### src/rtl/operand_alu_ctrl_if.sv
// Bundle of instruction, operand-memory and result signals for operand_alu_ctrl.
// The master side issues instructions, supplies memory read data and consumes results.
interface operand_alu_ctrl_if #(
    parameter int DATA_W = 16,
    parameter int ADDR_W = 4,
    parameter int OP_W   = 3
);
    logic              instr_valid;
    logic              instr_ready;
    logic [OP_W-1:0]   instr_op;
    logic [ADDR_W-1:0] instr_addr1;
    logic [ADDR_W-1:0] instr_addr2;
    logic [ADDR_W-1:0] operand1_addr;
    logic [ADDR_W-1:0] operand2_addr;
    logic [DATA_W-1:0] operand1_value;
    logic [DATA_W-1:0] operand2_value;
    logic              result_valid;
    logic              result_ready;
    logic [DATA_W-1:0] result;
    logic              carry;
    logic              zero;
    logic              busy;

    modport master (
        output instr_valid, instr_op, instr_addr1, instr_addr2,
               operand1_value, operand2_value, result_ready,
        input  instr_ready, operand1_addr, operand2_addr,
               result_valid, result, carry, zero, busy
    );

    modport slave (
        input  instr_valid, instr_op, instr_addr1, instr_addr2,
               operand1_value, operand2_value, result_ready,
        output instr_ready, operand1_addr, operand2_addr,
               result_valid, result, carry, zero, busy
    );
endinterface

### src/rtl/operand_alu_ctrl.sv
// Single-issue operand fetch + ALU controller: accept, wait out the registered
// memory read, execute, then hold the result until the consumer takes it.
module operand_alu_ctrl #(
    parameter int DATA_W = 16,
    parameter int ADDR_W = 4,
    parameter int OP_W   = 3
) (
    input  logic              clk,
    input  logic              rst_n,
    operand_alu_ctrl_if.slave bus
);
    localparam logic [OP_W-1:0] OP_ADD = 3'd0;
    localparam logic [OP_W-1:0] OP_SUB = 3'd1;
    localparam logic [OP_W-1:0] OP_AND = 3'd2;
    localparam logic [OP_W-1:0] OP_OR  = 3'd3;
    localparam logic [OP_W-1:0] OP_XOR = 3'd4;
    localparam logic [OP_W-1:0] OP_NOT = 3'd5;
    localparam logic [OP_W-1:0] OP_SHL = 3'd6;
    localparam logic [OP_W-1:0] OP_SHR = 3'd7;

    typedef enum logic [1:0] {IDLE, WAIT, EXEC, DONE} state_t;

    state_t            state_q, state_d;
    logic [OP_W-1:0]   op_q;
    logic [ADDR_W-1:0] addr1_q, addr2_q;
    logic [DATA_W-1:0] result_q;
    logic              carry_q, zero_q, valid_q;

    logic [DATA_W-1:0] a, b, alu_res;
    logic [DATA_W:0]   sum, diff;
    logic              alu_c;
    logic              accept;

    assign a      = bus.operand1_value;
    assign b      = bus.operand2_value;
    assign accept = (state_q == IDLE) && bus.instr_valid;

    // Bit DATA_W of the widened difference is the unsigned borrow (A < B).
    assign sum  = {1'b0, a} + {1'b0, b};
    assign diff = {1'b0, a} - {1'b0, b};

    always_comb begin
        alu_res = '0;
        alu_c   = 1'b0;
        case (op_q)
            OP_ADD: begin alu_res = sum[DATA_W-1:0];  alu_c = sum[DATA_W];  end
            OP_SUB: begin alu_res = diff[DATA_W-1:0]; alu_c = diff[DATA_W]; end
            OP_AND: alu_res = a & b;
            OP_OR:  alu_res = a | b;
            OP_XOR: alu_res = a ^ b;
            OP_NOT: alu_res = ~a;
            OP_SHL: begin alu_res = {a[DATA_W-2:0], 1'b0}; alu_c = a[DATA_W-1]; end
            OP_SHR: begin alu_res = {1'b0, a[DATA_W-1:1]}; alu_c = a[0];        end
            default: ;
        endcase
    end

    always_ff @(posedge clk or negedge rst_n) begin
        if (!rst_n) state_q <= IDLE;
        else        state_q <= state_d;
    end

    always_comb begin
        state_d = state_q;
        case (state_q)
            IDLE: if (bus.instr_valid) state_d = WAIT;
            WAIT: state_d = EXEC;
            EXEC: state_d = DONE;
            DONE: if (bus.result_ready) state_d = IDLE;
            default: state_d = IDLE;
        endcase
    end

    // Addresses stay put after the read so the memories keep presenting the same words.
    always_ff @(posedge clk or negedge rst_n) begin
        if (!rst_n) begin
            op_q     <= '0;
            addr1_q  <= '0;
            addr2_q  <= '0;
            result_q <= '0;
            carry_q  <= 1'b0;
            zero_q   <= 1'b0;
            valid_q  <= 1'b0;
        end else begin
            if (accept) begin
                op_q    <= bus.instr_op;
                addr1_q <= bus.instr_addr1;
                addr2_q <= bus.instr_addr2;
            end
            if (state_q == EXEC) begin
                result_q <= alu_res;
                carry_q  <= alu_c;
                zero_q   <= (alu_res == '0);
                valid_q  <= 1'b1;
            end
            if (state_q == DONE && bus.result_ready) valid_q <= 1'b0;
        end
    end

    assign bus.instr_ready   = (state_q == IDLE);
    assign bus.busy          = (state_q != IDLE);
    assign bus.operand1_addr = addr1_q;
    assign bus.operand2_addr = addr2_q;
    assign bus.result        = result_q;
    assign bus.carry         = carry_q;
    assign bus.zero          = zero_q;
    assign bus.result_valid  = valid_q;
endmodule
### src/flat_wrapper.sv
// flat-port wrapper written by rule: the top's interface ports become plain ports
module operand_alu_ctrl_flat 
#(
    parameter int DATA_W = 16,
    parameter int ADDR_W = 4,
    parameter int OP_W   = 3
)
  (clk, rst_n, bus_instr_valid, bus_instr_op, bus_instr_addr1, bus_instr_addr2, bus_operand1_value, bus_operand2_value, bus_result_ready, bus_instr_ready, bus_operand1_addr, bus_operand2_addr, bus_result_valid, bus_result, bus_carry, bus_zero, bus_busy);
  operand_alu_ctrl_if #(.DATA_W(DATA_W), .ADDR_W(ADDR_W), .OP_W(OP_W)) bus_i ();
  input  logic clk;
  input  logic rst_n;
  input wire logic [$bits(bus_i.instr_valid)-1:0] bus_instr_valid;
  input wire logic [$bits(bus_i.instr_op)-1:0] bus_instr_op;
  input wire logic [$bits(bus_i.instr_addr1)-1:0] bus_instr_addr1;
  input wire logic [$bits(bus_i.instr_addr2)-1:0] bus_instr_addr2;
  input wire logic [$bits(bus_i.operand1_value)-1:0] bus_operand1_value;
  input wire logic [$bits(bus_i.operand2_value)-1:0] bus_operand2_value;
  input wire logic [$bits(bus_i.result_ready)-1:0] bus_result_ready;
  output wire logic [$bits(bus_i.instr_ready)-1:0] bus_instr_ready;
  output wire logic [$bits(bus_i.operand1_addr)-1:0] bus_operand1_addr;
  output wire logic [$bits(bus_i.operand2_addr)-1:0] bus_operand2_addr;
  output wire logic [$bits(bus_i.result_valid)-1:0] bus_result_valid;
  output wire logic [$bits(bus_i.result)-1:0] bus_result;
  output wire logic [$bits(bus_i.carry)-1:0] bus_carry;
  output wire logic [$bits(bus_i.zero)-1:0] bus_zero;
  output wire logic [$bits(bus_i.busy)-1:0] bus_busy;
  assign bus_i.instr_valid = bus_instr_valid;
  assign bus_i.instr_op = bus_instr_op;
  assign bus_i.instr_addr1 = bus_instr_addr1;
  assign bus_i.instr_addr2 = bus_instr_addr2;
  assign bus_i.operand1_value = bus_operand1_value;
  assign bus_i.operand2_value = bus_operand2_value;
  assign bus_i.result_ready = bus_result_ready;
  assign bus_instr_ready = bus_i.instr_ready;
  assign bus_operand1_addr = bus_i.operand1_addr;
  assign bus_operand2_addr = bus_i.operand2_addr;
  assign bus_result_valid = bus_i.result_valid;
  assign bus_result = bus_i.result;
  assign bus_carry = bus_i.carry;
  assign bus_zero = bus_i.zero;
  assign bus_busy = bus_i.busy;
  operand_alu_ctrl #(.DATA_W(DATA_W), .ADDR_W(ADDR_W), .OP_W(OP_W)) u_core (.clk(clk), .rst_n(rst_n), .bus(bus_i));
endmodule
### config.mk
export PLATFORM = ihp-sg13g2
export DESIGN_NAME = operand_alu_ctrl_flat
export DESIGN_NICKNAME = d
export VERILOG_FILES = /design/src/rtl/operand_alu_ctrl_if.sv /design/src/rtl/operand_alu_ctrl.sv /design/src/flat_wrapper.sv
export SDC_FILE = /design/constraint.sdc
export NUM_CORES = 1
export LEC_CHECK = 0
export ABC_AREA = 1
export BUFFER_PORTS_ARGS = -buffer_cell sg13g2_buf_2
export CAP_MARGIN = 20
export CORE_UTILIZATION = 53
export CTS_BUF_LIST = sg13g2_buf_8
export DETAILED_ROUTE_END_ITERATION = 8
export PLACE_DENSITY = 0.86
export SKIP_LAST_GASP = 1
export SLEW_MARGIN = 10
export SYNTH_ARGS = -nofsm -noshare
export SYNTH_HDL_FRONTEND = slang
export SYNTH_SLANG_ARGS = --single-unit
### constraint.sdc
create_clock -name clk -period 1.8 [get_ports clk]
set_input_delay 0.09 -clock clk [delete_from_list [all_inputs] [get_ports clk]]
set_output_delay 0.09 -clock clk [all_outputs]
set_load 0.02 [all_outputs]
# == Yosys cells after proc, flatten, opt, wreduce, memory -nomap -nowiden ==
# Cells that the tools add are included.
# classes
n_mux,7
eq_ne,12
n_addsub,2
n_bitwise,4
reduce_logical,8
# op_table
op,n
$pmux W16 S8,1
$add A16 B16 Y17,1
$sub A16 B16 Y17,1
$and A16 B16 Y16,1
$logic_not A16 Y1,1
$not A16 Y16,1
$or A16 B16 Y16,1
$xor A16 B16 Y16,1
$eq A3 B3 Y1 const B,4
$pmux W2 S4,1
$eq A3 B2 Y1 const B,2
$eq A2 B2 Y1 const B,2
$mux W2,2
$ne A2 B2 Y1 const B,2
$pmux W1 S4,1
$reduce_bool A2 Y1,2
$eq A3 B1 Y1 const B,1
$logic_not A3 Y1,1
$eq A2 B1 Y1 const B,1
$logic_and A1 B1 Y1,2
$logic_not A2 Y1,1
$mux W1,2
$reduce_and A2 Y1,1
# word_totals
ff_bits,32
output_inout_bits,29
input_bits,47

# == Logic depth before layout (Yosys ltp) ==
# Gate-level depths: netlist of the first run.
# depth
ltp_word,3
mapped_depth,26

# == Least setup slack after synthesis of the first run ==
# No wires, ideal clock.
# synth_path
kind,flip-flop to flip-flop
start,register u_core.op_q[1]
end,"register u_core.zero_q, in the netlist u_core.bus.zero"
setup_ns,0.117
required_ns,1.683
synth_period_minus_slack_ns,1.754
arrival_time_ns,1.638
setup_slack_ns,0.046
stages_incl_launch_ff,19
cell_sequence,dfrbpq_1 > buf_2 > nand2_1 > nor2_1 > buf_2 > inv_1 > a22oi_1 > nor4_1 > nand3_1 > or3_1 > nor3_1 > nand3_1 > nor2_1 > nand2_1 > nor3_2 > nand3_1 > nor3_2 > nand2_2 > nand2_2
# synth_between
elab_chain_len,3
elab_cells_between_ends,10
cone_classes,7 x eq/ne; 1 x mux; 2 x reduce/logical
# synth_lines
item,line,rtl
"start, declared",operand_alu_ctrl.sv:24,logic [OP_W-1:0] op_q;
"start signal, assigned",operand_alu_ctrl.sv:86,op_q <= bus.instr_op;
"$eq A3 B3 Y1, or another cell as far along",operand_alu_ctrl.sv:45,case (op_q)
$pmux W16 S8 (*),operand_alu_ctrl.sv:45,
$logic_not A16 Y1 (*),operand_alu_ctrl.sv:93,zero_q <= (alu_res == '0);
"end signal, assigned",operand_alu_ctrl.sv:93,
"end, declared",operand_alu_ctrl.sv:27,"logic carry_q, zero_q, valid_q;"
# Every way passes the cells marked *; elsewhere a longest branch is shown, timed or not.
# A chain may end at the register's enable or synchronous reset.

# == Worst setup path after layout of the first run ==
# Same ends and word-level chain as after synthesis.

==> flow_summary.toml, run 1 <==
[outcome]
status = "finished, violations left"
violations = "setup timing"

[grt]
grt-ovfl-total = 0
grt_pass1_wl_um = 26600
first_global_vias = 4162
antenna_found_initial = 0
grt_max_degree = 9
track_usage_pct = 11.7

[clocking]
cts_inserted_buffers = 9
cts_tree = "built"
cts_root_buf = "buf_8"
clk_latency_ns = 0.17
ctsHtreeMaxLevel = 3
clk_pin_slew_worst_paths_ns = 0.03
clkSinkCount = 32
clockBufferDepth = 2

[power]
p_leak_nw = 236
peakVddDrop_mv = 6.09
swShare_pct = 38.8
p_clk_share_pct = 11.2
combPwrFrac_pct = 56.3
p_sw_mw = 1.93
p_int_mw = 3.04
p_per_area_nw_per_um2 = 623
seqPwrFrac_pct = 32.5

[sta]
worstMarginPinSlew_ns = 0.253
setup_slack_ns = -0.251
rsz0062_at_grt = "true"
min_period_ns = 2.05
setup_viol = 3
fin_tns_setup_ns = -0.511
drv_fanout = 0
slew_headroom_pct = 89.9
holdWs_ns = 0.0886
finalHoldViolCount = 0
finalCritPeriodShare_pct = 114
fmax_mhz = 488
slew_viol_final = 0
skew_ns = 0.00177

[run]
maxCapViolCount = 0

[layout]
layout_commonest_cell = "buf_1"
final_cell_mix = "buf_1, nand2_1, buf_2, nor2_1, inv_1"
diodes = 0
nNetsFinal = 788
area_growth_pct = 32.8
layout-drive-gt1-share_pct = 24.1
fin_util_pct = 73.6
final_cells = 739

[route]
drt-vias-per-instance = 6.39
vias = 4724
drt-wirelength-per-cell_um = 25.2
drt-initial-drc-count = 534
routed_wl_um = 18600
ant_nets = 0
drc_errors = 0
firstDrtPassIters = 5

[worst_hold_path]
min-delay-start = "bus_result_ready"
min_path_type = "in2reg"
hold_depth = 2
holdPathEnd = "u_core.state_q[0]$_DFFE_PN0P_"

[critical_path]
r2r_cells = 18
crit_top_cell = "nor3_2"
crit_type = "reg2reg"
endpoint_kind = "flip-flop"
crit_buf_inv = 3
startpoint_type = "flip-flop"
path_max_fanout = 6
path_cells = "buf_8, nor3_2, buf_1, buf_1, nand2_1, nand4_1, a21oi_2, nand3_1, or3_1, nor3_2, nand3_1, nor2_1, nand2_1, nor3_2, nand3_1, nor3_2, nand2_2, nand2_2"
crit_family = "simple AND/OR/NAND/NOR gates"
max_stage_delay_ns = 0.24
critPathRequiredTime_ns = 1.85
cp_slowest_cell = "dfrbpq_2"
r2r_end = "u_core.bus.zero$_DFFE_PN0P_"
worst_ep_arrival_time_ns = 2.10
reg2reg_slack_ns = -0.25
reg2reg_from = "u_core.op_q[1]$_DFFE_PN0P_"

[yosys]
yosysSeqAreaShare_pct = 26.1
synth_area_sq_um = 6000
syn-instance-count = 530
ys.flop_type = "dfrbpq_1"
syn-num-nets = 577
ys_types = 33
synth-warning-count = 1
synth.avg_cell_area_sq_um = 11.3
ys_seq_elements = 32

[floorplanning]
io-pin-count = 76
die_x_um = 141
dieHeight_um = 141
initial_core_util_pct = 55.4
coreArea_sq_um = 10800
num_tap_cells = 0
rows = 27
fp.dieArea_sq_um = 20000

[placed_design]
portBuffers = 75
place_congestion = 0.493
dp_hpwl_um = 12900
dp.cells = 684
==> power by group through the flow <==
stage / combinational [mW] / sequential [mW] / clock (mW)
6_report: 2.79 / 1.61 / 0.556
5_1_grt: 3.02 / 1.64 / 0.591
4_1_cts: 2.52 / 1.60 / 0.556
3_5_place_dp: 2.24 / 1.59 / 0
3_3_place_gp: 2.17 / 1.57 / 0
2_1_floorplan: 1.21 / 1.71 / 0
==> final cells by class <==
class,count,area [sq um]
Inverter,72,421
Clock buffer,9,212
Multi-Input combinational cell,411,3960
Fill cell,497,2860
Timing Repair Buffer,215,1800
Sequential cell,32,1570
==> Yosys cell counts, types with 3 or more instances <==
cell type | count | area [sq um]
a21o_1 | 3 | 38.1
a21oi_1 | 36 | 327
a22oi_1 | 26 | 282
buf_1 | 6 | 43.5
buf_2 | 3 | 27.2
buf_8 | 4 | 94.3
dfrbpq_1 | 32 | 1570
inv_1 | 69 | 376
inv_2 | 3 | 21.8
mux2_1 | 18 | 327
nand2_1 | 98 | 711
nand2_2 | 25 | 272
nand2b_1 | 11 | 99.8
nand3_1 | 53 | 481
nand3b_1 | 3 | 38.1
nand4_1 | 5 | 54.4
nor2_1 | 69 | 501
nor2_2 | 3 | 32.7
nor2b_1 | 7 | 63.5
nor2b_2 | 3 | 38.1
nor3_1 | 5 | 45.4
nor3_2 | 3 | 49.0
nor4_1 | 6 | 65.3
o21ai_1 | 21 | 191
xnor2_1 | 5 | 72.6
==> registers in the layout, summed over array words and instances, names as in the netlist <==
name and count:
u_core.bus.result_valid 1, u_core.state_q 2, u_core.bus.result 16, u_core.op_q 3, u_core.bus.zero 1, u_core.bus.operand2_addr 4
u_core.bus.carry 1, u_core.bus.operand1_addr 4
==> repair_timing <==
item / in CTS / in global routing
setup endpoints to repair: 1 / 10
pin swaps: 14 / 22
gates resized for setup: 25 / 36
hold endpoints to repair: 0 / 0
cloned: 0 / 0
setup buffers: 26 / 26
hold buffers: 0 / 0
==> kinds of logic after synthesis <==
kind of cell	synth area share, %
multiplexers	5.45
XOR/XNOR	1.69
buffers and inverters	9.87
AO/OA/AOI/OAI	14.4
AND/OR/NAND/NOR	42.4
flip-flops	26.1
==> per-stage QoR <==
step / instance area (sq um) / setup slack, ns / power (mW)
final: 7960 / -0.251 / 4.96
after global routing: 7960 / -0.334 / 5.25
after CTS: 7670 / -0.0705 / 4.68
after detailed placement: 7180 / -0.226 / 3.83
after global placement: 7180 / -0.101 / 3.74
after floorplan: 6000 / 0.0458 / 2.92
==> how the worst max path moves through the flow <==
stage | endpoint | cells past startpoint | from | slack, ns
4_1_cts | u_core.bus.zero$_DFFE_PN0P_ | 16 | u_core.op_q[0]$_DFFE_PN0P_ | -0.07
3_5_place_dp | u_core.bus.zero$_DFFE_PN0P_ | 24 | bus_operand1_value[1] | -0.23
2_1_floorplan | u_core.bus.zero$_DFFE_PN0P_ | 18 | u_core.op_q[1]$_DFFE_PN0P_ | 0.05
5_1_grt | u_core.bus.zero$_DFFE_PN0P_ | 18 | u_core.op_q[1]$_DFFE_PN0P_ | -0.33
6_report | u_core.bus.zero$_DFFE_PN0P_ | 18 | u_core.op_q[1]$_DFFE_PN0P_ | -0.25
3_3_place_gp | u_core.bus.zero$_DFFE_PN0P_ | 17 | u_core.op_q[0]$_DFFE_PN0P_ | -0.10
==> metal layers <==
layer / global-route usage, % / routed length [um] / vias to the layer above
Metal5: 0 / 31 / -
Metal4: 1.72 / 2900 / 10
Metal3: 15.2 / 6690 / 428
Metal2: 32.0 / 8990 / 2087
Metal1: - / - / 2199
Note: power is estimated with default switching activity, not from simulation.
==> run 2, diff against run 1 <==
CORE_UTILIZATION = 55   (was 53)
PLACE_DENSITY = 0.85   (was 0.86)
clock period = 1.9 ns   (was 1.8 ns; I/O delays follow)
==> flow_summary.toml, run 2 (same netlist as run 1, synthesis figures left out) <==
[power]
p_leak_nw = 234
peakVddDrop_mv = 8.17
p_per_area_nw_per_um2 = 596
power_mw = 4.54

[placed_design]
placed_area_sq_um = 6850
place_congestion = 0.504
portBuffers = 75
dp_hpwl_um = 12100

[clocking]
cts_root_buf = "buf_8"
clk_pin_slew_worst_paths_ns = 0.03
clockBufferDepth = 2
clk_latency_ns = 0.17
clkSinkCount = 32
cts_inserted_buffers = 9
ctsHtreeMaxLevel = 3
cts_tree = "built"
cts_hold_buf = 0

[critical_path]
cp_slowest_cell = "dfrbpq_2"
worst_ep_arrival_time_ns = 2.04
path_cells = "buf_2, nor3_2, buf_2, nand2_1, nand4_1, a21oi_2, nand3_1, or3_1, nor3_2, nand3_1, nor2_1, nand2_1, nor3_2, nand3_1, nor3_2, nand2_2, nand2_2"
critPathRequiredTime_ns = 1.95
crit_top_cell = "nor3_2"
crit_type = "reg2reg"
endpoint_kind = "flip-flop"
startpoint_type = "flip-flop"
path_max_fanout = 6
max_stage_delay_ns = 0.22

[floorplanning]
coreArea_sq_um = 10600
rows = 27
num_tap_cells = 0
fp.dieArea_sq_um = 19400
initial_core_util_pct = 56.7
die_x_um = 139
dieHeight_um = 139
io-pin-count = 76

[sta]
drv_fanout = 0
min_period_ns = 1.99
setup_viol = 2
setup_slack_ns = -0.0887
slew_headroom_pct = 89.9
skew_ns = 0.00389
rsz0062_at_grt = "true"
finalCritPeriodShare_pct = 105
worstMarginPinSlew_ns = 0.253
slew_viol_final = 0
finalHoldViolCount = 0
fmax_mhz = 503

[route]
routed_wl_um = 16800
ant_nets = 0
drt-wirelength-per-cell_um = 24.0
firstDrtPassIters = 5
drt-vias-per-instance = 6.26
vias = 4381
drt-initial-drc-count = 437
drc_errors = 0

[layout]
final_area_sq_um = 7620
layout_commonest_cell = "buf_1"
final_cell_mix = "buf_1, nand2_1, buf_2, nor2_1, inv_1"
area_growth_pct = 27.1
nNetsFinal = 749
largest_reg_flops = 16
diodes = 0
layout-drive-gt1-share_pct = 23.0

[worst_hold_path]
min_path_type = "in2reg"

[grt]
track_usage_pct = 10.8
grt_pass1_wl_um = 24500
first_global_vias = 3901
antenna_found_initial = 0
grt_max_degree = 9
grt-ovfl-total = 0

[run]
maxCapViolCount = 0

[outcome]
violations = "setup timing"
status = "finished, violations left"
run 2: cell types whose count changed in the layout (fill, tap and decap cells not counted), moves of 3 or more:
cell   delta
buf_1    -28
inv_2     -4
buf_2    -10
inv_1     +3
buf_8     -3
run 2: metrics by stage:
step                      hold WS, ns  util (%)  instances  TNS [ns]  setup WS [ns]
after floorplan                 0.169         -        530         0          0.146
after global placement          0.240      64.7        640   -0.0414        -0.0414
after detailed placement        0.245      64.7        640   -0.0863        -0.0863
after CTS                      0.0677      68.7        672   -0.0668        -0.0381
after global routing           0.0922      72.0        700    -0.694         -0.205
final                          0.0974      72.0        700    -0.165        -0.0887
run 2: final timing paths:
kind | startpoint | endpoint | slack (ns) | cells after the start
worst max-delay path | u_core.op_q[1]$_DFFE_PN0P_ | u_core.bus.zero$_DFFE_PN0P_ | -0.09 | 17
worst min-delay path | bus_result_ready | u_core.state_q[0]$_DFFE_PN0P_ | 0.1 | 2
worst max register to register | u_core.op_q[1]$_DFFE_PN0P_ | u_core.bus.zero$_DFFE_PN0P_ | -0.09 | 17
worst min register to register | u_core.bus.result[11]$_DFFE_PN0P_ | u_core.bus.result[11]$_DFFE_PN0P_ | 0.31 | 2
max in group asynchronous | rst_n | u_core.bus.result[13]$_DFFE_PN0P_ | 1.25 | 3
min in group asynchronous | rst_n | u_core.bus.operand2_addr[0]$_DFFE_PN0P_ | 0.13 | 1
run 2: area by class of cell:
type                       count  area [sq um]
multi-input combinational    411          3960
fill                         511          2960
sequential                    32          1570
timing repair buffer         176          1460
inverter                      72           419
clock buffer                   9           212
run 2: critical path, delay by kind of cell, from the launching register on:
family | cells | cell delay [ns]
buffers and inverters | 2 | 0.19
and+or+nand+nor | 14 | 1.35
DFF | 1 | 0.22
AOI/OAI and AO/OA | 1 | 0.11
run 2: repair_timing:
action,4_1_cts,5_1_grt
pin swaps,2,24
gates cloned,0,0
setup buffers,23,31
setup endpoints to repair,1,5
gates resized for setup,10,32
run 2: where the power goes:
group | internal, mW | switching, mW | total (mW)
clock | 0.346 | 0.186 | 0.533
sequential | 1.38 | 0.158 | 1.54
combinational | 1.06 | 1.42 | 2.48
total | 2.78 | 1.76 | 4.54
run 2: per-layer routing:
layer | part of all wire, % | wire (um) | vias to the layer above | global-route usage (%)
Metal3 | 39 | 6610 | 306 | 15.7
Metal2 | 50 | 8370 | 1951 | 28.6
Metal4 | 11 | 1790 | 6 | 0.697
Metal1 | - | - | 2118 | -
Metal5 | 0.14 | 23 | - | 0
